The PDK used here is IHP SG13G2 with a modified .lib file: the timing, capacitance and power values were changed, while the .lef, .gds and wire RC files are unchanged. All results below are for the modified .lib, and differ from what the original PDK gives.

===== src/rtl/pwm_scheduler.sv =====
// Shared PWM time base with double-buffered per-channel rising/falling compare values.
// Define PWM_SCHEDULER_CENTER_ALIGNED_EN for an up/down counter with a counting_down output.
module pwm_scheduler #(
  parameter int bitwidth         = 10,
  parameter int channels         = 4,
  parameter int chan_index_width = 2
) (
  input  logic                         clock,
  input  logic                         reset,
  input  logic                         enable,
  input  logic [bitwidth-1:0]          period,
  input  logic                         wr_valid,
  output logic                         wr_ready,
  input  logic [chan_index_width-1:0]  wr_channel,
  input  logic [bitwidth-1:0]          wr_rising,
  input  logic [bitwidth-1:0]          wr_falling,
  input  logic                         commit,
  output logic                         commit_pending,
  output logic [bitwidth-1:0]          counter,
  output logic [channels*bitwidth-1:0] rising_edges,
  output logic [channels*bitwidth-1:0] falling_edges,
`ifdef PWM_SCHEDULER_CENTER_ALIGNED_EN
  output logic                         counting_down,
`endif
  output logic                         period_start
);

  typedef enum logic [1:0] {STOPPED, RUNNING, COMMIT_WAIT} state_t;

  state_t              state_q, state_d;
  logic [bitwidth-1:0] counter_q, counter_d;
  logic [bitwidth-1:0] period_latched_q, period_latched_d;
  logic [bitwidth-1:0] shadow_rise_q [channels];
  logic [bitwidth-1:0] shadow_rise_d [channels];
  logic [bitwidth-1:0] shadow_fall_q [channels];
  logic [bitwidth-1:0] shadow_fall_d [channels];
  logic [bitwidth-1:0] active_rise_q [channels];
  logic [bitwidth-1:0] active_rise_d [channels];
  logic [bitwidth-1:0] active_fall_q [channels];
  logic [bitwidth-1:0] active_fall_d [channels];

  logic [bitwidth-1:0] step_counter;
  logic                step_boundary;
  logic                wr_fire;
  logic                apply_commit;

`ifdef PWM_SCHEDULER_CENTER_ALIGNED_EN
  logic dir_q, dir_d;
  logic step_down;
  logic going_down;

  // Up to the top, back down; the boundary is the down-count arrival at 0.
  always_comb begin
    going_down    = dir_q || (counter_q == period_latched_q);
    step_counter  = going_down ? counter_q - bitwidth'(1) : counter_q + bitwidth'(1);
    step_boundary = going_down && (step_counter == '0);
    step_down     = going_down && !step_boundary;
    if (period_latched_q == '0) begin
      step_counter  = '0;
      step_boundary = 1'b1;
      step_down     = 1'b0;
    end
  end
`else
  always_comb begin
    step_boundary = (counter_q == period_latched_q);
    step_counter  = step_boundary ? '0 : counter_q + bitwidth'(1);
  end
`endif

  assign wr_fire = wr_valid && (state_q != COMMIT_WAIT);

  always_comb begin
    state_d          = state_q;
    counter_d        = counter_q;
    period_latched_d = period_latched_q;
    shadow_rise_d    = shadow_rise_q;
    shadow_fall_d    = shadow_fall_q;
    active_rise_d    = active_rise_q;
    active_fall_d    = active_fall_q;
    apply_commit     = 1'b0;
`ifdef PWM_SCHEDULER_CENTER_ALIGNED_EN
    dir_d            = dir_q;
`endif

    // Out-of-range channel indices match no entry and are silently dropped.
    for (int i = 0; i < channels; i++) begin
      if (wr_fire && (int'(wr_channel) == i)) begin
        shadow_rise_d[i] = wr_rising;
        shadow_fall_d[i] = wr_falling;
      end
    end

    case (state_q)
      STOPPED: begin
        counter_d = '0;
`ifdef PWM_SCHEDULER_CENTER_ALIGNED_EN
        dir_d     = 1'b0;
`endif
        apply_commit = commit;
        if (enable) begin
          state_d          = RUNNING;
          period_latched_d = period;
        end
      end
      RUNNING, COMMIT_WAIT: begin
        if (!enable) begin
          state_d      = STOPPED;
          counter_d    = '0;
          apply_commit = (state_q == COMMIT_WAIT) || commit;
`ifdef PWM_SCHEDULER_CENTER_ALIGNED_EN
          dir_d        = 1'b0;
`endif
        end else begin
          counter_d = step_counter;
`ifdef PWM_SCHEDULER_CENTER_ALIGNED_EN
          dir_d     = step_down;
`endif
          if (step_boundary) period_latched_d = period;
          if (state_q == COMMIT_WAIT) begin
            if (step_boundary) begin
              apply_commit = 1'b1;
              state_d      = RUNNING;
            end
          end else if (commit) begin
            state_d = COMMIT_WAIT;
          end
        end
      end
      default: state_d = STOPPED;
    endcase

    if (apply_commit) begin
      active_rise_d = shadow_rise_d;
      active_fall_d = shadow_fall_d;
    end
  end

  always_ff @(posedge clock) begin
    if (reset) begin
      state_q          <= STOPPED;
      counter_q        <= '0;
      period_latched_q <= '0;
      shadow_rise_q    <= '{default: '0};
      shadow_fall_q    <= '{default: '0};
      active_rise_q    <= '{default: '0};
      active_fall_q    <= '{default: '0};
`ifdef PWM_SCHEDULER_CENTER_ALIGNED_EN
      dir_q            <= 1'b0;
`endif
    end else begin
      state_q          <= state_d;
      counter_q        <= counter_d;
      period_latched_q <= period_latched_d;
      shadow_rise_q    <= shadow_rise_d;
      shadow_fall_q    <= shadow_fall_d;
      active_rise_q    <= active_rise_d;
      active_fall_q    <= active_fall_d;
`ifdef PWM_SCHEDULER_CENTER_ALIGNED_EN
      dir_q            <= dir_d;
`endif
    end
  end

  always_comb begin
    rising_edges  = '0;
    falling_edges = '0;
    for (int i = 0; i < channels; i++) begin
      rising_edges[i*bitwidth +: bitwidth]  = active_rise_q[i];
      falling_edges[i*bitwidth +: bitwidth] = active_fall_q[i];
    end
  end

  assign counter        = counter_q;
  assign wr_ready       = (state_q != COMMIT_WAIT);
  assign commit_pending = (state_q == COMMIT_WAIT);
  assign period_start   = (counter_q == '0) && (state_q != STOPPED);
`ifdef PWM_SCHEDULER_CENTER_ALIGNED_EN
  assign counting_down  = dir_q;
`endif

endmodule


===== config.mk =====
export PLATFORM = ihp-sg13g2
export DESIGN_NAME = pwm_scheduler
export DESIGN_NICKNAME = d
export VERILOG_FILES = /design/src/rtl/pwm_scheduler.sv
export SDC_FILE = /design/constraint.sdc
export NUM_CORES = 1
export LEC_CHECK = 0
export BUFFER_PORTS_ARGS = -buffer_cell sg13g2_buf_4
export CAP_MARGIN = 20
export CELL_PAD_IN_SITES_DETAIL_PLACEMENT = 1
export CELL_PAD_IN_SITES_GLOBAL_PLACEMENT = 1
export CORE_MARGIN = 17
export CORE_UTILIZATION = 33
export CTS_BUF_LIST = sg13g2_buf_2 sg13g2_buf_4 sg13g2_buf_8
export DETAILED_ROUTE_END_ITERATION = 12
export HOLD_SLACK_MARGIN = 0.06
export LIB_FILES = /design/modified/sg13g2_stdcell_typ_1p20V_25C.lib
export PLACE_DENSITY_LB_ADDON = 0.08
export SLEW_MARGIN = 25
export SYNTH_ARGS = -nofsm -noshare
export SYNTH_HDL_FRONTEND = slang
export SYNTH_SLANG_ARGS = --single-unit

===== constraint.sdc =====
create_clock -name clock -period 2 [get_ports clock]
set_input_delay 0.4 -clock clock [delete_from_list [all_inputs] [get_ports clock]]
set_output_delay 0.4 -clock clock [all_outputs]
set_load 0.01 [all_outputs]

===== ihp-sg13g2_excerpts/config.mk =====
# Excerpt of ihp-sg13g2/config.mk
# The design's config.mk overrides what is set with ?=.
export DONT_USE_CELLS += \
sg13g2_lgcp_1 \
sg13g2_sighold \
sg13g2_slgcp_1 \
sg13g2_dfrbp_2
export IO_PLACER_V ?= Metal2
export IO_PLACER_H ?= Metal3
export CORE_MARGIN ?= 17.5
export PLACE_DENSITY ?= 0.65
export MIN_ROUTING_LAYER    ?= Metal2
export MAX_ROUTING_LAYER    ?= Metal5

===== ihp-sg13g2_excerpts/tech.lef =====
# Excerpt of ihp-sg13g2/lef/sg13g2_tech.lef
LAYER Metal1
  TYPE ROUTING ;
  DIRECTION HORIZONTAL ;
  PITCH 0.42 ;
  WIDTH 0.16 ;
END Metal1
LAYER Metal2
  TYPE ROUTING ;
  DIRECTION VERTICAL ;
  PITCH 0.48 ;
  WIDTH 0.20 ;
END Metal2
LAYER Metal3
  TYPE ROUTING ;
  DIRECTION HORIZONTAL ;
  PITCH 0.42 ;
  WIDTH 0.20 ;
END Metal3
LAYER Metal4
  TYPE ROUTING ;
  DIRECTION VERTICAL ;
  PITCH 0.48 ;
  WIDTH 0.20 ;
END Metal4
LAYER Metal5
  TYPE ROUTING ;
  DIRECTION HORIZONTAL ;
  PITCH 0.42 ;
  WIDTH 0.20 ;
END Metal5
# Excerpt of ihp-sg13g2/lef/sg13g2_stdcell.lef
SITE CoreSite
  CLASS CORE ;
  SIZE 0.48 BY 3.78 ;
END CoreSite

===== ihp-sg13g2_excerpts/setRC.tcl =====
# Excerpt of ihp-sg13g2/setRC.tcl
# Resistance in kohm and capacitance in pF, per um of wire. Final timing uses extracted values instead.
set_layer_rc -layer Metal2 -resistance 2.53519E-03 -capacitance 1.69121E-04
set_layer_rc -layer Metal3 -resistance 1.54329E-03 -capacitance 1.82832E-04
set_layer_rc -layer Metal4 -resistance 6.31424E-04 -capacitance 1.66454E-04
set_layer_rc -layer Metal5 -resistance 6.84051E-04 -capacitance 8.57431E-05
set_wire_rc -signal -resistance 2.07259E-03 -capacitance 1.73072E-04
set_wire_rc -clock -resistance 2.48603E-03 -capacitance 1.44812E-04

===== ihp-sg13g2_excerpts/modified/cells.lib =====
/* modified .lib: these are not the original PDK's values */
/* Excerpt of the modified library that the flow read. Cells: for some kinds of gate, the type with
   the most total area after synthesis of the first run. It also covers part of the worst setup path
   after synthesis of the first run. Some of that path's arcs have their delay table, with only the
   index points near the path's slews and loads. Where several tables fit an arc's edges, the
   slowest sets its delay; tables that set no delay on this path are left out. The other tables are
   samples, cut to their first index points. Everything else is left out. */
/* /design/modified/sg13g2_stdcell_typ_1p20V_25C.lib (modified) */
library (sg13g2_stdcell_typ_1p20V_25C) {
  delay_model : table_lookup;
  capacitive_load_unit (1,pf);
  leakage_power_unit : "1pW";
  time_unit : "1ns";
  voltage_unit : "1V";
  nom_voltage : 1.2;
  power_lut_template (POWER_7x7ds1) {
    variable_1 : input_transition_time;
    variable_2 : total_output_net_capacitance;
  }
  lu_table_template (TIMING_DELAY_7x7ds1) {
    variable_1 : input_net_transition;
    variable_2 : total_output_net_capacitance;
  }
  power_lut_template (passive_POWER_7x1ds1) {
    variable_1 : input_transition_time;
  }
  cell (sg13g2_a21oi_1) {
    area : 9.072;
    cell_leakage_power : 186.598;
    pin (Y) {
      direction : "output";
      function : "!((A1*A2)+B1)";
    }
    pin (A1) {
      direction : "input";
      capacitance : 0.00283308;
    }
    pin (A2) {
      direction : "input";
      capacitance : 0.00286652;
    }
    pin (B1) {
      direction : "input";
      capacitance : 0.00270559;
    }
  }
  cell (sg13g2_a21oi_2) {
    area : 14.5152;
    pin (Y) {
      direction : "output";
      function : "!((A1*A2)+B1)";
      timing () {
        related_pin : "A2";
        timing_sense : negative_unate;
        timing_type : combinational;
        cell_fall (TIMING_DELAY_7x7ds1) {
          index_1 ("0.0186, 0.0966");
          index_2 ("0.001, 0.0468, 0.078");
          values ( \
            "0.0395033, 0.133787, 0.196003", \
            "0.0666395, 0.170053, 0.232762" \
          );
        }
      }
    }
    pin (A1) {
      direction : "input";
      capacitance : 0.00546426;
    }
    pin (A2) {
      direction : "input";
      capacitance : 0.00571546;
    }
    pin (B1) {
      direction : "input";
      capacitance : 0.0053017;
    }
  }
  cell (sg13g2_and4_1) {
    area : 14.5152;
    cell_leakage_power : 344.833;
    pin (X) {
      direction : "output";
      function : "(A*B*C*D)";
    }
    pin (A) {
      direction : "input";
      capacitance : 0.00277263;
    }
    pin (B) {
      direction : "input";
      capacitance : 0.00292007;
    }
    pin (C) {
      direction : "input";
      capacitance : 0.00291469;
    }
    pin (D) {
      direction : "input";
      capacitance : 0.00292401;
    }
  }
  cell (sg13g2_and4_2) {
    area : 16.3296;
    pin (X) {
      direction : "output";
      function : "(A*B*C*D)";
      timing () {
        related_pin : "D";
        timing_sense : positive_unate;
        timing_type : combinational;
        cell_rise (TIMING_DELAY_7x7ds1) {
          index_1 ("0.0186, 0.0966, 0.174");
          index_2 ("0.001, 0.0468, 0.078");
          values ( \
            "0.186469, 0.296305, 0.349031", \
            "0.218226, 0.328476, 0.38155", \
            "0.242326, 0.353464, 0.406357" \
          );
        }
      }
    }
    pin (A) {
      direction : "input";
      capacitance : 0.00277719;
    }
    pin (B) {
      direction : "input";
      capacitance : 0.00291632;
    }
    pin (C) {
      direction : "input";
      capacitance : 0.00291376;
    }
    pin (D) {
      direction : "input";
      capacitance : 0.00292161;
    }
  }
  cell (sg13g2_buf_16) {
    area : 45.36;
    pin (X) {
      direction : "output";
      function : "A";
      timing () {
        related_pin : "A";
        timing_sense : positive_unate;
        timing_type : combinational;
        cell_fall (TIMING_DELAY_7x7ds1) {
          index_1 ("0.0186, 0.0966");
          index_2 ("0.001, 0.3744");
          values ( \
            "0.0713289, 0.146403", \
            "0.113177, 0.189713" \
          );
        }
      }
    }
    pin (A) {
      direction : "input";
      capacitance : 0.0180729;
    }
  }
  cell (sg13g2_buf_8) {
    area : 23.5872;
    cell_leakage_power : 1295.33;
    pin (X) {
      direction : "output";
      function : "A";
    }
    pin (A) {
      direction : "input";
      capacitance : 0.00907973;
    }
  }
  cell (sg13g2_dfrbpq_1) {
    area : 48.9888;
    cell_leakage_power : 1041.45;
    pin (Q) {
      direction : "output";
      function : "IQ";
      timing () {
        related_pin : "CLK";
        timing_sense : non_unate;
        timing_type : rising_edge;
        cell_fall (TIMING_DELAY_7x7ds1) {
          index_1 ("0.0186, 0.0966");
          index_2 ("0.001, 0.0234, 0.039");
          values ( \
            "0.188228, 0.255124, 0.297352", \
            "0.234111, 0.301161, 0.343556" \
          );
        }
      }
    }
    pin (CLK) {
      direction : "input";
      capacitance : 0.00246502;
      internal_power () {
        rise_power (passive_POWER_7x1ds1) {
          index_1 ("0.0186, 0.0966, 0.174");
          values ( \
            "0.00950025, 0.00916803, 0.00919073" \
          );
        }
      }
    }
    pin (D) {
      direction : "input";
      capacitance : 0.00126346;
    }
    pin (RESET_B) {
      direction : "input";
      capacitance : 0.00452713;
    }
    ff (IQ,IQN) {
      clear : "RESET_B'";
      clocked_on : "CLK";
      next_state : "D";
    }
  }
  cell (sg13g2_inv_16) {
    area : 34.4736;
    cell_leakage_power : 1309.82;
    pin (Y) {
      direction : "output";
      function : "!(A)";
      timing () {
        related_pin : "A";
        timing_sense : negative_unate;
        timing_type : combinational;
        cell_rise (TIMING_DELAY_7x7ds1) {
          index_1 ("0.0186, 0.0966, 0.174");
          index_2 ("0.001, 0.3744");
          values ( \
            "0.0294695, 0.137018", \
            "0.0517416, 0.20237", \
            "0.0625377, 0.25434" \
          );
        }
      }
    }
    pin (A) {
      direction : "input";
      capacitance : 0.0509425;
    }
  }
  cell (sg13g2_mux2_1) {
    area : 18.144;
    cell_leakage_power : 426.166;
    pin (X) {
      direction : "output";
      function : "(!S*A0)+(S*A1)";
      timing () {
        related_pin : "S";
        timing_sense : negative_unate;
        timing_type : combinational;
        when : "(A0 * !A1)";
        cell_rise (TIMING_DELAY_7x7ds1) {
          index_1 ("0.0186, 0.0966");
          index_2 ("0.001, 0.0234");
          values ( \
            "0.196455, 0.314167", \
            "0.253067, 0.370955" \
          );
        }
      }
      internal_power () {
        related_pin : "S";
        rise_power (POWER_7x7ds1) {
          index_1 ("0.0186, 0.0966");
          index_2 ("0.001, 0.0234");
          values ( \
            "0.00707988, 0.00737675", \
            "0.00700864, 0.00729045" \
          );
        }
      }
    }
    pin (A0) {
      direction : "input";
      capacitance : 0.00286397;
    }
    pin (A1) {
      direction : "input";
      capacitance : 0.00297115;
    }
    pin (S) {
      direction : "input";
      capacitance : 0.00520182;
    }
  }
  cell (sg13g2_nand2_1) {
    area : 7.2576;
    cell_leakage_power : 97.4947;
    pin (Y) {
      direction : "output";
      function : "!(A*B)";
      timing () {
        related_pin : "A";
        timing_sense : negative_unate;
        timing_type : combinational;
        cell_rise (TIMING_DELAY_7x7ds1) {
          index_1 ("0.0186, 0.0966, 0.174");
          index_2 ("0.001, 0.0234");
          values ( \
            "0.0233995, 0.0894661", \
            "0.0450168, 0.133398", \
            "0.0558047, 0.168207" \
          );
        }
      }
      internal_power () {
        related_pin : "B";
        rise_power (POWER_7x7ds1) {
          index_1 ("0.0186, 0.0966, 0.174");
          index_2 ("0.001, 0.0234, 0.039");
          values ( \
            "0.00161125, 0.00173311, 0.00171273", \
            "0.00148524, 0.00162067, 0.00162496", \
            "0.00158133, 0.00156973, 0.00160038" \
          );
        }
      }
    }
    pin (A) {
      direction : "input";
      capacitance : 0.00271277;
    }
    pin (B) {
      direction : "input";
      capacitance : 0.00279943;
    }
  }
  cell (sg13g2_nor2b_1) {
    area : 9.072;
    cell_leakage_power : 178.453;
    pin (Y) {
      direction : "output";
      function : "!(A+!B_N)";
    }
    pin (A) {
      direction : "input";
      capacitance : 0.00312812;
    }
    pin (B_N) {
      direction : "input";
      capacitance : 0.00242455;
    }
  }
  cell (sg13g2_nor4_2) {
    area : 21.7728;
    pin (Y) {
      direction : "output";
      function : "!(A+B+C+D)";
      timing () {
        related_pin : "B";
        timing_sense : negative_unate;
        timing_type : combinational;
        cell_rise (TIMING_DELAY_7x7ds1) {
          index_1 ("0.0186, 0.0966");
          index_2 ("0.001, 0.0468");
          values ( \
            "0.140451, 0.503196", \
            "0.173939, 0.538439" \
          );
        }
      }
    }
    pin (A) {
      direction : "input";
      capacitance : 0.006162;
    }
    pin (B) {
      direction : "input";
      capacitance : 0.00611736;
    }
    pin (C) {
      direction : "input";
      capacitance : 0.0060691;
    }
    pin (D) {
      direction : "input";
      capacitance : 0.00592135;
    }
  }
  cell (sg13g2_o21ai_1) {
    area : 9.072;
    cell_leakage_power : 220.354;
    pin (Y) {
      direction : "output";
      function : "!((A1+A2)*B1)";
      timing () {
        related_pin : "A1";
        timing_sense : negative_unate;
        timing_type : combinational;
        cell_rise (TIMING_DELAY_7x7ds1) {
          index_1 ("0.0186, 0.0966");
          index_2 ("0.001, 0.0234");
          values ( \
            "0.082215, 0.275061", \
            "0.117278, 0.314919" \
          );
        }
      }
    }
    pin (A1) {
      direction : "input";
      capacitance : 0.00337155;
    }
    pin (A2) {
      direction : "input";
      capacitance : 0.0033406;
    }
    pin (B1) {
      direction : "input";
      capacitance : 0.00320963;
    }
  }
  cell (sg13g2_or4_1) {
    area : 14.5152;
    cell_leakage_power : 234.566;
    pin (X) {
      direction : "output";
      function : "(A+B+C+D)";
      timing () {
        related_pin : "A";
        timing_sense : positive_unate;
        timing_type : combinational;
        cell_rise (TIMING_DELAY_7x7ds1) {
          index_1 ("0.0186, 0.0966, 0.174");
          index_2 ("0.001, 0.0234");
          values ( \
            "0.104027, 0.211274", \
            "0.17037, 0.277382", \
            "0.216214, 0.325128" \
          );
        }
      }
    }
    pin (A) {
      direction : "input";
      capacitance : 0.00305366;
    }
    pin (B) {
      direction : "input";
      capacitance : 0.00294664;
    }
    pin (C) {
      direction : "input";
      capacitance : 0.00290798;
    }
    pin (D) {
      direction : "input";
      capacitance : 0.0028111;
    }
  }
  cell (sg13g2_tiehi) {
    area : 7.2576;
    cell_leakage_power : 80.7119;
    pin (L_HI) {
      direction : "output";
      function : "1";
    }
  }
  cell (sg13g2_xor2_1) {
    area : 14.5152;
    cell_leakage_power : 240.262;
    pin (X) {
      direction : "output";
      function : "(A^B)";
      timing () {
        related_pin : "A";
        timing_sense : positive_unate;
        timing_type : combinational;
        when : "!B";
        cell_fall (TIMING_DELAY_7x7ds1) {
          index_1 ("0.0186, 0.0966, 0.174");
          index_2 ("0.001, 0.0234, 0.039");
          values ( \
            "0.0937929, 0.159633, 0.197526", \
            "0.124743, 0.191668, 0.229749", \
            "0.145545, 0.214324, 0.252668" \
          );
        }
      }
    }
    pin (A) {
      direction : "input";
      capacitance : 0.00574527;
    }
    pin (B) {
      direction : "input";
      capacitance : 0.00513561;
    }
  }
}

Results with the modified .lib:
* Word-level counts from Yosys, hierarchy flattened *
Cells that the tools add are included.
Widths: inputs -> output; s select.

operators by class
  order comparisons = 0
  bitwise logic cells = 0
  multiply operators = 0
  multiplexer cells = 25
  reduce and logical (&&, ||, !) cells = 15
  add/subtract/negate cells = 1
  divide/modulo/power cells = 0
  shifts and indexed selects = 0
  equality and inequality tests = 12

operators with widths
  cell                   number
  $mux 10                13
  $pmux 10 s2            2
  $add 10x1->10 const B  1
  $eq 10x10->1           1
  $logic_not 10->1       1
  $mux 2                 5
  $ne 2x2->1 const B     4
  $ne 4x4->1 const B     2
  $eq 2x2->1 const B     3
  $logic_and 1x1->1      6
  $eq 2x1->1 const B     2
  $logic_not 2->1        2
  $pmux 2 s2             1
  $reduce_and 4->1       1
  $reduce_bool 2->1      2
  $mux 1                 3
  $reduce_and 3->1       1
  $pmux 1 s2             1
  $reduce_or 2->1        1
  $logic_or 1x1->1       1

storage, ports and cells
  ROM bits = 0
  memories = 0
  output and inout bits = 93
  flip-flop bits (word level) = 182
  input port bits = 37
  memory bits (writable) = 0
  logic and storage cells = 72
  bits in latches = 0

* Longest topological paths before layout *
Gate-level depths: netlist of the first run.

  word-level depth = 5
  mapped depth = 9
  mapped depth without buffers = 6

* Worst setup path after synthesis of the first run *
No wires, ideal clock.

  path type = register to register
  start = register counter_q[6] (netlist: counter[6])
  end = register active_rise_q (netlist bit rising_edges[0])
  clock period less this slack = 1597 ps
  cell stages (with the launch flop) = 9
  path buffers = 3
  arrival = 1444 ps
  data required time = 1848 ps
  slack = 403 ps
  setup time = 152 ps
  path through = dfrbpq_1 -> buf_8 -> xor2_1 -> nor4_2 -> and4_2 -> a21oi_2 -> buf_16 -> buf_16 -> mux2_1

between the ends
  longest elaborated chain between the ends = 5

RTL lines
  element                 RTL line  text
  from (decl)             31        logic [bitwidth-1:0] counter_q, counter_d;
  from (signal assigned)  153       counter_q <= counter_d;
  $eq 10x10->1            66        step_boundary = (counter_q == period_latched_q);
  $mux 1                  121       if (step_boundary) begin
  $mux 1                  120       if (state_q == COMMIT_WAIT) begin
  $mux 1                  107       if (!enable) begin
  $pmux 1 s2              94        case (state_q)
  to (signal assigned)    157       active_rise_q <= active_rise_d;
  to (decl)               37        logic [bitwidth-1:0] active_rise_q [channels];

Every way passes these cells.
A chain may end at the register's enable or synchronous reset.

* Worst setup path in the final report of the first run *
  start = register state_q[1]
  end = output period_start

between the ends
  longest elaborated chain between the ends = 2

RTL lines
  element                 RTL line  text
  from (decl)             30        state_t state_q, state_d;
  from (signal assigned)  152       state_q <= state_d;
  $reduce_bool 2->1       177       assign period_start = (counter_q == '0) && (state_q != STOPPED);
  $logic_and 1x1->1       177
  to (decl)               25        output logic period_start

Every way passes these cells.

* Use of the excerpt's cells after synthesis of the first run *
cells by type
  cell type         number  area (um^2)
  dfrbpq_1          182     8916.0
  mux2_1            92      1669.2
  nand2_1           172     1248.3
  nor2b_1           103     934.4
  a21oi_1           78      707.6
  buf_8             19      448.2
  buf_16            9       408.2
  a21oi_2           15      217.7
  xor2_1            8       116.1
  nor4_2            4       87.1
  o21ai_1           7       63.5
  and4_1            3       43.5
  inv_16            1       34.5
  and4_2            2       32.7
  or4_1             2       29.0
  tiehi             1       7.3
  other types (17)  86      872.7
  all cells         784     15836.0

* Slew, load and delay along the worst setup path after synthesis of the first run *
No wires, ideal clock.

start of the path
  path type = register to register
  clock arrival at the launching flip-flop = 0.0000 ns

arcs
  cell type  timing arc  transitions  input slew (ns)  output load (pF)  arc delay (ns)  output arrival (ns)
  dfrbpq_1   CLK->Q      rise->fall   0.0000           0.0189            0.2308          0.2308
  buf_8      A->X        fall->fall   0.0804           0.0228            0.1133          0.3441
  xor2_1     A->X        fall->fall   0.0296           0.0061            0.1133          0.4574
  nor4_2     B->Y        fall->rise   0.0656           0.0059            0.1997          0.6571
  and4_2     D->X        rise->rise   0.1546           0.0117            0.2622          0.9193
  a21oi_2    A2->Y       rise->fall   0.0664           0.0178            0.0927          1.0120
  buf_16     A->X        fall->fall   0.0714           0.1422            0.1284          1.1405
  buf_16     A->X        fall->fall   0.0492           0.0515            0.0980          1.2384
  mux2_1     S->X        fall->rise   0.0300           0.0012            0.2060          1.4445

at the end point
  arrival = 1.4445 ns
  data required time = 1.8478 ns
  slack = 0.4034 ns

Results with the modified .lib:
==> results of run 1 <==
cell type report:
type	instances	area [µm²]
Timing Repair Buffer	228	2680
Tie cell	182	1320
Sequential cell	182	8920
Inverter	7	67.1
Clock buffer	59	1250
Multi-Input combinational cell	534	5650
Fill cell	3217	27200
worst max-delay path by stage:
stage	start	to	slack [ns]	cells after the start
2_1_floorplan	counter[6]	rising_edges[0]	0.40	8
3_3_place_gp	wr_valid	falling_edges[20]	0.12	8
3_5_place_dp	wr_valid	falling_edges[7]	0.08	7
4_1_cts	period_latched_q[6]	falling_edges[2]	0.10	7
5_1_grt	state_q[1]	period_start	0.003	5
6_report	state_q[1]	period_start	0.16	5
synthesized netlist by cell type, types with 3 or more instances:
master and number:
a21oi_1 78, a21oi_2 15, and3_1 3, and4_1 3
buf_1 8, buf_16 9, buf_2 13, buf_4 9
buf_8 19, dfrbpq_1 182, inv_1 6, mux2_1 92
nand2_1 172, nand2b_1 5, nand3_1 6, nand3b_1 3
nand4_1 7, nor2_1 6, nor2b_1 103, nor3_1 3
nor4_1 4, nor4_2 4, o21ai_1 7, xnor2_1 6
xor2_1 8
where the power goes:
| part | internal [mW] | total (mW) | switching [mW] |
|---|---|---|---|
| Clock | 1.85 | 2.92 | 1.07 |
| Sequential | 4.36 | 4.40 | 0.0329 |
| Combinational | 0.238 | 0.528 | 0.289 |
worst max-delay path: stages, from the launching register on:
cell and delay, ns:
dfrbpq_1 0.27, buf_1 0.20, nor2_2 0.13, nor3_1 0.18, and3_1 0.19, buf_4 0.11
timing repair:
action / in CTS / in global routing
gates resized for setup: 0 / 1
endpoints found under the hold margin: 0 / 0
setup buffers: 0 / 0
endpoints found under the setup margin: 0 / 6
layer usage:
metal	part of all wire [%]	GRT usage, %	up-vias
Metal5	0	0	-
Metal4	0.17	0	0
Metal3	48	12.1	12
Metal2	52	15.6	2666
Metal1	-	-	3389
sequential cells by signal, indices dropped and copies added, names as in the netlist:
register,cells
shadow_fall_q,40
rising_edges,40
counter,10
state_q,2
shadow_rise_q,40
period_latched_q,10
falling_edges,40
logic make-up (layout without fill, tap and decap cells):
family	count (synthesis)	in the layout	share of synthesized area, %
buffers and inverters	67	294	7.95
AOI/OAI and AO/OA	102	102	6.38
xor gates and xnor gates	14	14	1.28
DFF	182	182	56.3
and+or+nand+nor	326	326	17.5
muxes	92	92	10.5
other	1	182	0.0458
through the flow:
| step | cells | worst slack, ns | hold WS (ns) | util, % | instance area [µm²] |
|---|---|---|---|---|---|
| 2_1_floorplan | 965 | 0.403 | 0.318 | - | 17100 |
| 3_3_place_gp | 1133 | 0.117 | 0.336 | 39.6 | 18600 |
| 3_5_place_dp | 1133 | 0.0770 | 0.341 | 39.6 | 18600 |
| 4_1_cts | 1192 | 0.104 | 0.230 | 42.2 | 19900 |
| 5_1_grt | 1192 | 0.00312 | 0.215 | 42.2 | 19900 |
| 6_report | 1192 | 0.165 | 0.256 | 42.2 | 19900 |
==> flow_metrics.env, run 1 <==
export IMPL_routed_wl_um=32500
export IMPL_core_area_um2=47100
export IMPL_cts_buffers=49
export IMPL_leakagePower_nw=2490
export IMPL_start_util_pct=33.7
export IMPL_start_kind="flip-flop"
export IMPL_cp_arrival_ns=1.44
export IMPL_synth_cells=784
export IMPL_cts_tree="done"
export IMPL_fin_setup_tns_ns=0
export IMPL_grt_overflow=0
export IMPL_num_nets_final=1221
export IMPL_power_density_nw_per_um2=394
export IMPL_grt_pass1_vias=6879
export IMPL_wl_metal4_um=55
export IMPL_hpwl_um=25500
export IMPL_min_to="state_q[1]"
export IMPL_worst_setup_path_end_kind="output port"
export IMPL_syn_area_um2=15800
export IMPL_drv_fanout=1
export IMPL_diodes=0
export IMPL_clk_pin_slew_ns=0.03
export IMPL_antenna_found_initial=0
export IMPL_hold_depth=3
export IMPL_timing_final_crit_share_pct=91.8
export IMPL_critPathKind="reg2out"
export IMPL_ys_types=33
export IMPL_drive_gt1_share_pct=19.5
export IMPL_synth_seq_cells=182
export IMPL_setup_viol=0
export IMPL_final_cell_mix="182 x dfrbpq_1, 182 x tiehi, 172 x nand2_1, 135 x buf_4, 103 x nor2b_1"
export IMPL_drt_iter0_markers=167
export IMPL_cts_hold_buf=0
export IMPL_power_mw=7.84
export IMPL_drtPass1Iterations=4
export IMPL_rsz0062_at_grt="false"
export IMPL_synth_flop_cell="dfrbpq_1"
export IMPL_fmax_mhz=545
export IMPL_drcViolationCount=0
export IMPL_relSlewSlack_pct=83.0
export IMPL_slew_violations=0
export IMPL_finClkSkew_ns=0.00632
export IMPL_die_area_um2=64000
export IMPL_cts_max_level=5
export IMPL_tap_cells=0
export IMPL_gp_congestion=0.495
export IMPL_drtAntennaViolNets=0
export IMPL_hp_start="commit"
export IMPL_fp_row_count=57
export IMPL_area_growth_pct=25.5
export IMPL_drt_wirelength_per_cell_um=27.3
export IMPL_netlist_area_leader_share_pct=56.3
export IMPL_grt_start_max_net_pins=17
export IMPL_finalHoldViolations=0
export IMPL_wl_metal2_um=16800
export IMPL_required_ns=1.60
export IMPL_rrSetupSlack_ns=0.20
export IMPL_boundaryPins=130
export IMPL_root_buffer="buf_8"
export IMPL_r2r_end="rising_edges[0]"
export IMPL_outcome="finished, violations left"
export IMPL_synth_top_cell_by_area="dfrbpq_1"
export IMPL_insertion_delay_ns=0.35
export IMPL_metal3WireLength_um=15700
export IMPL_violations="fanout limit"
export IMPL_dieWidth_um=253
export IMPL_vias_per_cell=5.09
export IMPL_grt_pass1_wl_um=49900
export IMPL_peakVddDrop_mv=10.6
export IMPL_die_h_um=253
export IMPL_vias=6067
export IMPL_critPathMaxFanout=6
export IMPL_r2r_cells=7
export IMPL_hp_class="in2reg"
export IMPL_syn_area_per_cell_um2=20.2
export IMPL_clock_sinks=182
export IMPL_yosysSeqAreaShare_pct=56.3
export IMPL_finalCriticalPeriod_ns=1.84
export IMPL_drv_cap=0
export IMPL_port_buffer_count=129
export IMPL_yosysWarningCount=1
export IMPL_r2r_start="period_latched_q[6]"
export IMPL_cts_buffer_depth=3
export IMPL_grt_usage_pct=6.83
export IMPL_netlist_top_cells_area="dfrbpq_1 56%, mux2_1 11%, nand2_1 7.9%"
export IMPL_worst_pin_slew_ns=0.427
(Power assumes the default switching activity.)
==> run 2, diff against run 1 <==
--- a/config.mk
+++ b/config.mk
@@ -15,7 +15,7 @@
 export DETAILED_ROUTE_END_ITERATION = 12
 export HOLD_SLACK_MARGIN = 0.06
 export LIB_FILES = /design/modified/sg13g2_stdcell_typ_1p20V_25C.lib
-export PLACE_DENSITY_LB_ADDON = 0.08
+export PLACE_DENSITY_LB_ADDON = 0.3
 export SLEW_MARGIN = 25
 export SYNTH_ARGS = -nofsm -noshare
 export SYNTH_HDL_FRONTEND = slang
Results with the modified .lib:
==> flow_metrics.env, run 2 (synthesis results as in run 1) <==
export IMPL_fmax_mhz=545
export IMPL_cp_endpoint="rising_edges[29]"
export IMPL_crit_start="counter[0]"
export IMPL_r2r_start="counter[0]"
export IMPL_cp_arrival_ns=2.03
export IMPL_cts_hold_buf=0
export IMPL_vias_per_cell=5.08
export IMPL_core_area_um2=47100
export IMPL_setup_viol=0
export IMPL_worst_setup_path_end_kind="flip-flop"
export IMPL_timing_final_ws_setup_ns=0.166
export IMPL_seq_power_share_pct=56.1
export IMPL_start_kind="flip-flop"
export IMPL_crit_family="simple AND/OR/NAND/NOR gates"
export IMPL_drt_iter0_markers=162
export IMPL_fp_row_count=57
export IMPL_hpwl_um=25500
export IMPL_cp_cell_sequence="xor2_1 > nor4_2 > and4_2 > a21oi_2 > buf_4 > buf_2 > mux2_1"
export IMPL_path_buf_inv=2
export IMPL_peakVddDrop_mv=18.1
export IMPL_leakagePower_nw=2500
export IMPL_r2r_end="rising_edges[29]"
export IMPL_critPathKind="reg2reg"
export IMPL_max_stage_delay_ns=0.31
export IMPL_cts_buffer_depth=3
export IMPL_drive_gt1_share_pct=20.0
export IMPL_finClkSkew_ns=0.00788
export IMPL_drcViolationCount=0
export IMPL_drv_cap=0
export IMPL_outcome="finished, violations left"
export IMPL_violations="fanout limit"
export IMPL_pwr_share_comb_pct=6.8
export IMPL_slew_violations=0
export IMPL_vias=6051
export IMPL_grt_start_max_net_pins=17
export IMPL_rsz0062_at_grt="false"
export IMPL_drv_fanout=1
export IMPL_swShare_pct=17.5
export IMPL_cts_buffers=49
export IMPL_drtAntennaViolNets=0
export IMPL_insertion_delay_ns=0.36
export IMPL_pre_cts_ws_ns=0.0827
export IMPL_pwr_share_clk_pct=37.0
export IMPL_power_switching_mw=1.37
export IMPL_timing_final_crit_share_pct=91.7
export IMPL_r2r_cells=7
export IMPL_die_h_um=253
export IMPL_critPathMaxFanout=8
export IMPL_rrSetupSlack_ns=0.17
export IMPL_num_nets_final=1221
export IMPL_boundaryPins=130
export IMPL_port_buffer_count=129
export IMPL_critPathSlowestCell="dfrbpq_1"
export IMPL_root_buffer="buf_8"
export IMPL_grt_overflow=0
export IMPL_finalHoldViolations=0
export IMPL_cts_max_level=5
export IMPL_relSlewSlack_pct=89.7
export IMPL_gp_congestion=0.500
export IMPL_cts_tree="done"
export IMPL_cts_setup_buffers=0
export IMPL_fin_util_pct=42.3
export IMPL_drtPass1Iterations=4
export IMPL_drt_wirelength_per_cell_um=27.2
export IMPL_dieWidth_um=253
export IMPL_diodes=0
export IMPL_grt_usage_pct=6.77
export IMPL_clock_sinks=182
export IMPL_cts_resized=0
export IMPL_required_ns=2.20
export IMPL_worst_pin_slew_ns=0.259
export IMPL_grt_pass1_vias=6924
export IMPL_start_util_pct=33.7
export IMPL_finalCriticalPeriod_ns=1.83
export IMPL_hold_depth=3
export IMPL_clk_pin_slew_ns=0.03
export IMPL_stdcell_count=1192
export IMPL_dp_cells=1133
export IMPL_area_growth_pct=25.7
export IMPL_power_density_nw_per_um2=393
export IMPL_routed_wl_um=32400
export IMPL_final_cell_mix="182 x dfrbpq_1, 182 x tiehi, 172 x nand2_1, 139 x buf_4, 103 x nor2b_1"
export IMPL_tap_cells=0
export IMPL_path_depth=7
export IMPL_antenna_found_initial=0
export IMPL_grt_pass1_wl_um=49900
export IMPL_die_area_um2=64000
export IMPL_intPower_mw=6.45
export IMPL_fin_setup_tns_ns=0
export IMPL_hp_class="in2reg"
==> run 2: cell types whose count changed in the layout (fill, tap and decap cells not counted) <==
| cell | before | now |
|---|---|---|
| buf_2 | 24 | 26 |
| buf_4 | 135 | 139 |
| buf_1 | 78 | 72 |
==> run 2: cell type report <==
class                   instances  area, µm²
fillers                      3188      27100
flip-flops and latches        182       8920
multi-input cells             534       5650
repair buffers                228       2710
tie cells                     182       1320
clock buffers                  59       1250
inverters                       7       67.1
==> run 2: power by group through the flow <==
stage                     logic, mW  registers, mW  clock network, mW
after floorplan               0.394           4.43                  0
after global placement        0.531           4.44                  0
after detailed placement      0.537           4.44                  0
after CTS                     0.540           4.40               2.96
after global routing          0.596           4.40               3.12
final                         0.534           4.40               2.90
==> run 2: per-layer routing <==
metal,wire length [µm],global-route usage [%]
Metal2,17300,16.2
Metal4,128,0
Metal5,0,0
Metal3,15000,11.4
==> run 2: worst min-delay path by stage <==
stage	from	end	slack [ns]
after global routing	wr_falling[4]	shadow_fall_q[34]	0.25
after CTS	commit	state_q[1]	0.24
final	commit	state_q[1]	0.27
after detailed placement	shadow_fall_q[32]	shadow_fall_q[32]	0.34
after global placement	shadow_rise_q[8]	shadow_rise_q[8]	0.33
after floorplan	shadow_fall_q[18]	shadow_fall_q[18]	0.32
==> run 2: through the flow <==
| stage | cell area, µm² | power [mW] | hold WS, ns |
|---|---|---|---|
| 2_1_floorplan | 17100 | 4.83 | 0.318 |
| 3_3_place_gp | 18700 | 4.97 | 0.331 |
| 3_5_place_dp | 18700 | 4.98 | 0.336 |
| 4_1_cts | 19900 | 7.90 | 0.242 |
| 5_1_grt | 19900 | 8.12 | 0.247 |
| 6_report | 19900 | 7.83 | 0.272 |
==> run 2: worst reg2reg max path: stages (launching register included) <==
cell	delay, ns
dfrbpq_1	0.31
xor2_1	0.13
nor4_2	0.22
and4_2	0.29
a21oi_2	0.13
buf_4	0.16
buf_2	0.17
mux2_1	0.27
==> run 3, diff against run 2 <==
--- a/config.mk
+++ b/config.mk
@@ -5,6 +5,7 @@
 export SDC_FILE = /design/constraint.sdc
 export NUM_CORES = 1
 export LEC_CHECK = 0
+export ABC_AREA = 1
 export BUFFER_PORTS_ARGS = -buffer_cell sg13g2_buf_4
 export CAP_MARGIN = 20
 export CELL_PAD_IN_SITES_DETAIL_PLACEMENT = 1
Results with the modified .lib:
==> flow_metrics.env, run 3 <==
export IMPL_core_area_um2=47300
export IMPL_required_ns=1.60
export IMPL_hpwl_um=27200
export IMPL_critPathKind="reg2out"
export IMPL_fin_setup_tns_ns=0
export IMPL_fmax_mhz=558
export IMPL_root_buffer="buf_8"
export IMPL_diodes=0
export IMPL_start_util_pct=33.7
export IMPL_cts_hold_buf=0
export IMPL_worst_pin_slew_ns=0.310
export IMPL_cp_cell_sequence="nor2_2 > nor3_2 > nand2_1 > nor4_2 > buf_4"
export IMPL_max_stage_delay_ns=0.32
export IMPL_grt_pass1_vias=7555
export IMPL_fin_util_pct=43.1
export IMPL_syn_area_per_cell_um2=18.0
export IMPL_power_density_nw_per_um2=389
export IMPL_drv_cap=0
export IMPL_drtPass1Iterations=4
export IMPL_synth_seq_cells=182
export IMPL_grt_usage_pct=7.28
export IMPL_start_kind="flip-flop"
export IMPL_crit_family="simple AND/OR/NAND/NOR gates"
export IMPL_ys_types=25
export IMPL_grt_start_max_net_pins=17
export IMPL_synth_flop_cell="dfrbpq_1"
export IMPL_area_growth_pct=27.8
export IMPL_clock_sinks=182
export IMPL_stdcell_count=1300
export IMPL_syn_area_um2=15900
export IMPL_yosysWarningCount=1
export IMPL_fill_cells=3253
export IMPL_path_buf_inv=1
export IMPL_num_nets_final=1329
export IMPL_yosysSeqAreaShare_pct=56.0
export IMPL_cts_buffers=49
export IMPL_finalCriticalPeriod_ns=1.79
export IMPL_drtAntennaViolNets=0
export IMPL_cts_max_level=5
export IMPL_drt_wirelength_per_cell_um=26.9
export IMPL_drcViolationCount=0
export IMPL_outcome="finished, violations left"
export IMPL_slew_violations=0
export IMPL_insertion_delay_ns=0.37
export IMPL_antenna_found_initial=0
export IMPL_cts_buffer_depth=3
export IMPL_final_cell_area_um2=20400
export IMPL_finClkSkew_ns=0.0135
export IMPL_clk_pin_slew_ns=0.03
export IMPL_port_buffer_count=129
export IMPL_critPathSlowestCell="dfrbpq_1"
export IMPL_netlist_area_leader_share_pct=56.0
export IMPL_vias_per_cell=5.15
export IMPL_synth_cells=886
export IMPL_tap_cells=0
export IMPL_dieWidth_um=254
export IMPL_leakagePower_nw=2460
export IMPL_multiInputGateArea_um2=5890
export IMPL_worst_setup_path_end_kind="output port"
export IMPL_cp_arrival_ns=1.39
export IMPL_hp_class="in2reg"
export IMPL_drt_iter0_markers=223
export IMPL_synth_top_cell_by_area="dfrbpq_1"
export IMPL_synthTopCellsByCount="182 x dfrbpq_1, 119 x nand2_1, 89 x nand3_1"
export IMPL_die_h_um=254
export IMPL_regArea_um2=8920
export IMPL_timing_final_crit_share_pct=89.6
export IMPL_relSlewSlack_pct=87.6
export IMPL_whs_ns=0.225
export IMPL_rsz0062_at_grt="false"
export IMPL_yosysMostFrequentCell="dfrbpq_1"
export IMPL_drv_fanout=1
export IMPL_postPlaceCellArea_um2=19100
export IMPL_fp_row_count=57
export IMPL_routed_wl_um=34900
export IMPL_gp_congestion=0.499
export IMPL_grt_pass1_wl_um=54000
export IMPL_die_area_um2=64400
export IMPL_final_cell_mix="182 x dfrbpq_1, 182 x tiehi, 134 x buf_4, 119 x nand2_1, 94 x buf_1"
export IMPL_netlist_top_cells_area="dfrbpq_1 56%, a21oi_2 7.3%, nand2_2 5.7%"
export IMPL_pre_cts_ws_ns=0.216
export IMPL_boundaryPins=130
export IMPL_power_mw=7.92
export IMPL_peakVddDrop_mv=12.8
export IMPL_timing_final_ws_setup_ns=0.207
export IMPL_critPathMaxFanout=6
export IMPL_finalHoldViolations=0
export IMPL_setup_viol=0
export IMPL_dp_cells=1241
export IMPL_vias=6701
export IMPL_drive_gt1_share_pct=29.1
export IMPL_violations="fanout limit"
export IMPL_cts_tree="done"
export IMPL_grt_overflow=0
[run 3: kinds of logic (layout without fill, tap and decap cells)]
kind of cell              count (synthesis)  after routing  share of synthesized area [%]
other                                     1            182                         0.0456
xor gates and xnor gates                 15             15                           1.37
and+or+nand+nor                         400            400                           22.4
buffers and inverters                   106            339                           7.15
DFF                                     182            182                           56.0
AOI/OAI and AO/OA                       182            182                           13.1
[run 3: worst paths after layout]
| path | endpoint | cells past startpoint | slack [ns] | from |
|---|---|---|---|---|
| worst max-delay path | period_start | 5 | 0.21 | state_q[0] |
| worst min-delay path | period_latched_q[6] | 3 | 0.23 | period[6] |
| worst max register to register | falling_edges[36] | 11 | 0.24 | counter[2] |
| worst min register to register | period_latched_q[0] | 2 | 0.37 | period_latched_q[0] |
[run 3: area by class of cell]
type / instances / area share (%)
clock buffer: 59 / 6.12
multi-input combinational: 597 / 28.9
tie: 182 / 6.48
timing repair buffer: 243 / 13.7
sequential: 182 / 43.8
inverter: 37 / 1.01
[run 3: what timing repair did]
| action | 4_1_cts | 5_1_grt |
|---|---|---|
| hold endpoints to repair | 0 | 0 |
| setup buffers | 0 | 0 |
| endpoints found under the setup margin | 0 | 1 |
| gates resized for setup | 0 | 2 |
[run 3: layer usage]
layer	GRT usage, %	part of all wire [%]	vias to the layer above	wire length (µm)
Metal4	0	0.42	0	148
Metal1	-	-	3696	-
Metal2	18.5	56	2987	19700
Metal5	0	0	-	0
Metal3	11.4	43	18	15100
[run 3: worst register-to-register path: stages, from the launching register on]
cell,delay [ns]
dfrbpq_1,0.28
xnor2_1,0.13
nand2_1,0.07
nor2_1,0.10
nand3_1,0.12
nand2_1,0.06
nand2_1,0.10
buf_1,0.14
buf_1,0.23
buf_1,0.22
nand3_1,0.09
a21oi_2,0.06
[run 3: report_power, final]
| part | internal (mW) | switching, mW |
|---|---|---|
| sequential | 4.36 | 0.0381 |
| clock | 1.85 | 1.08 |
| combinational | 0.210 | 0.374 |
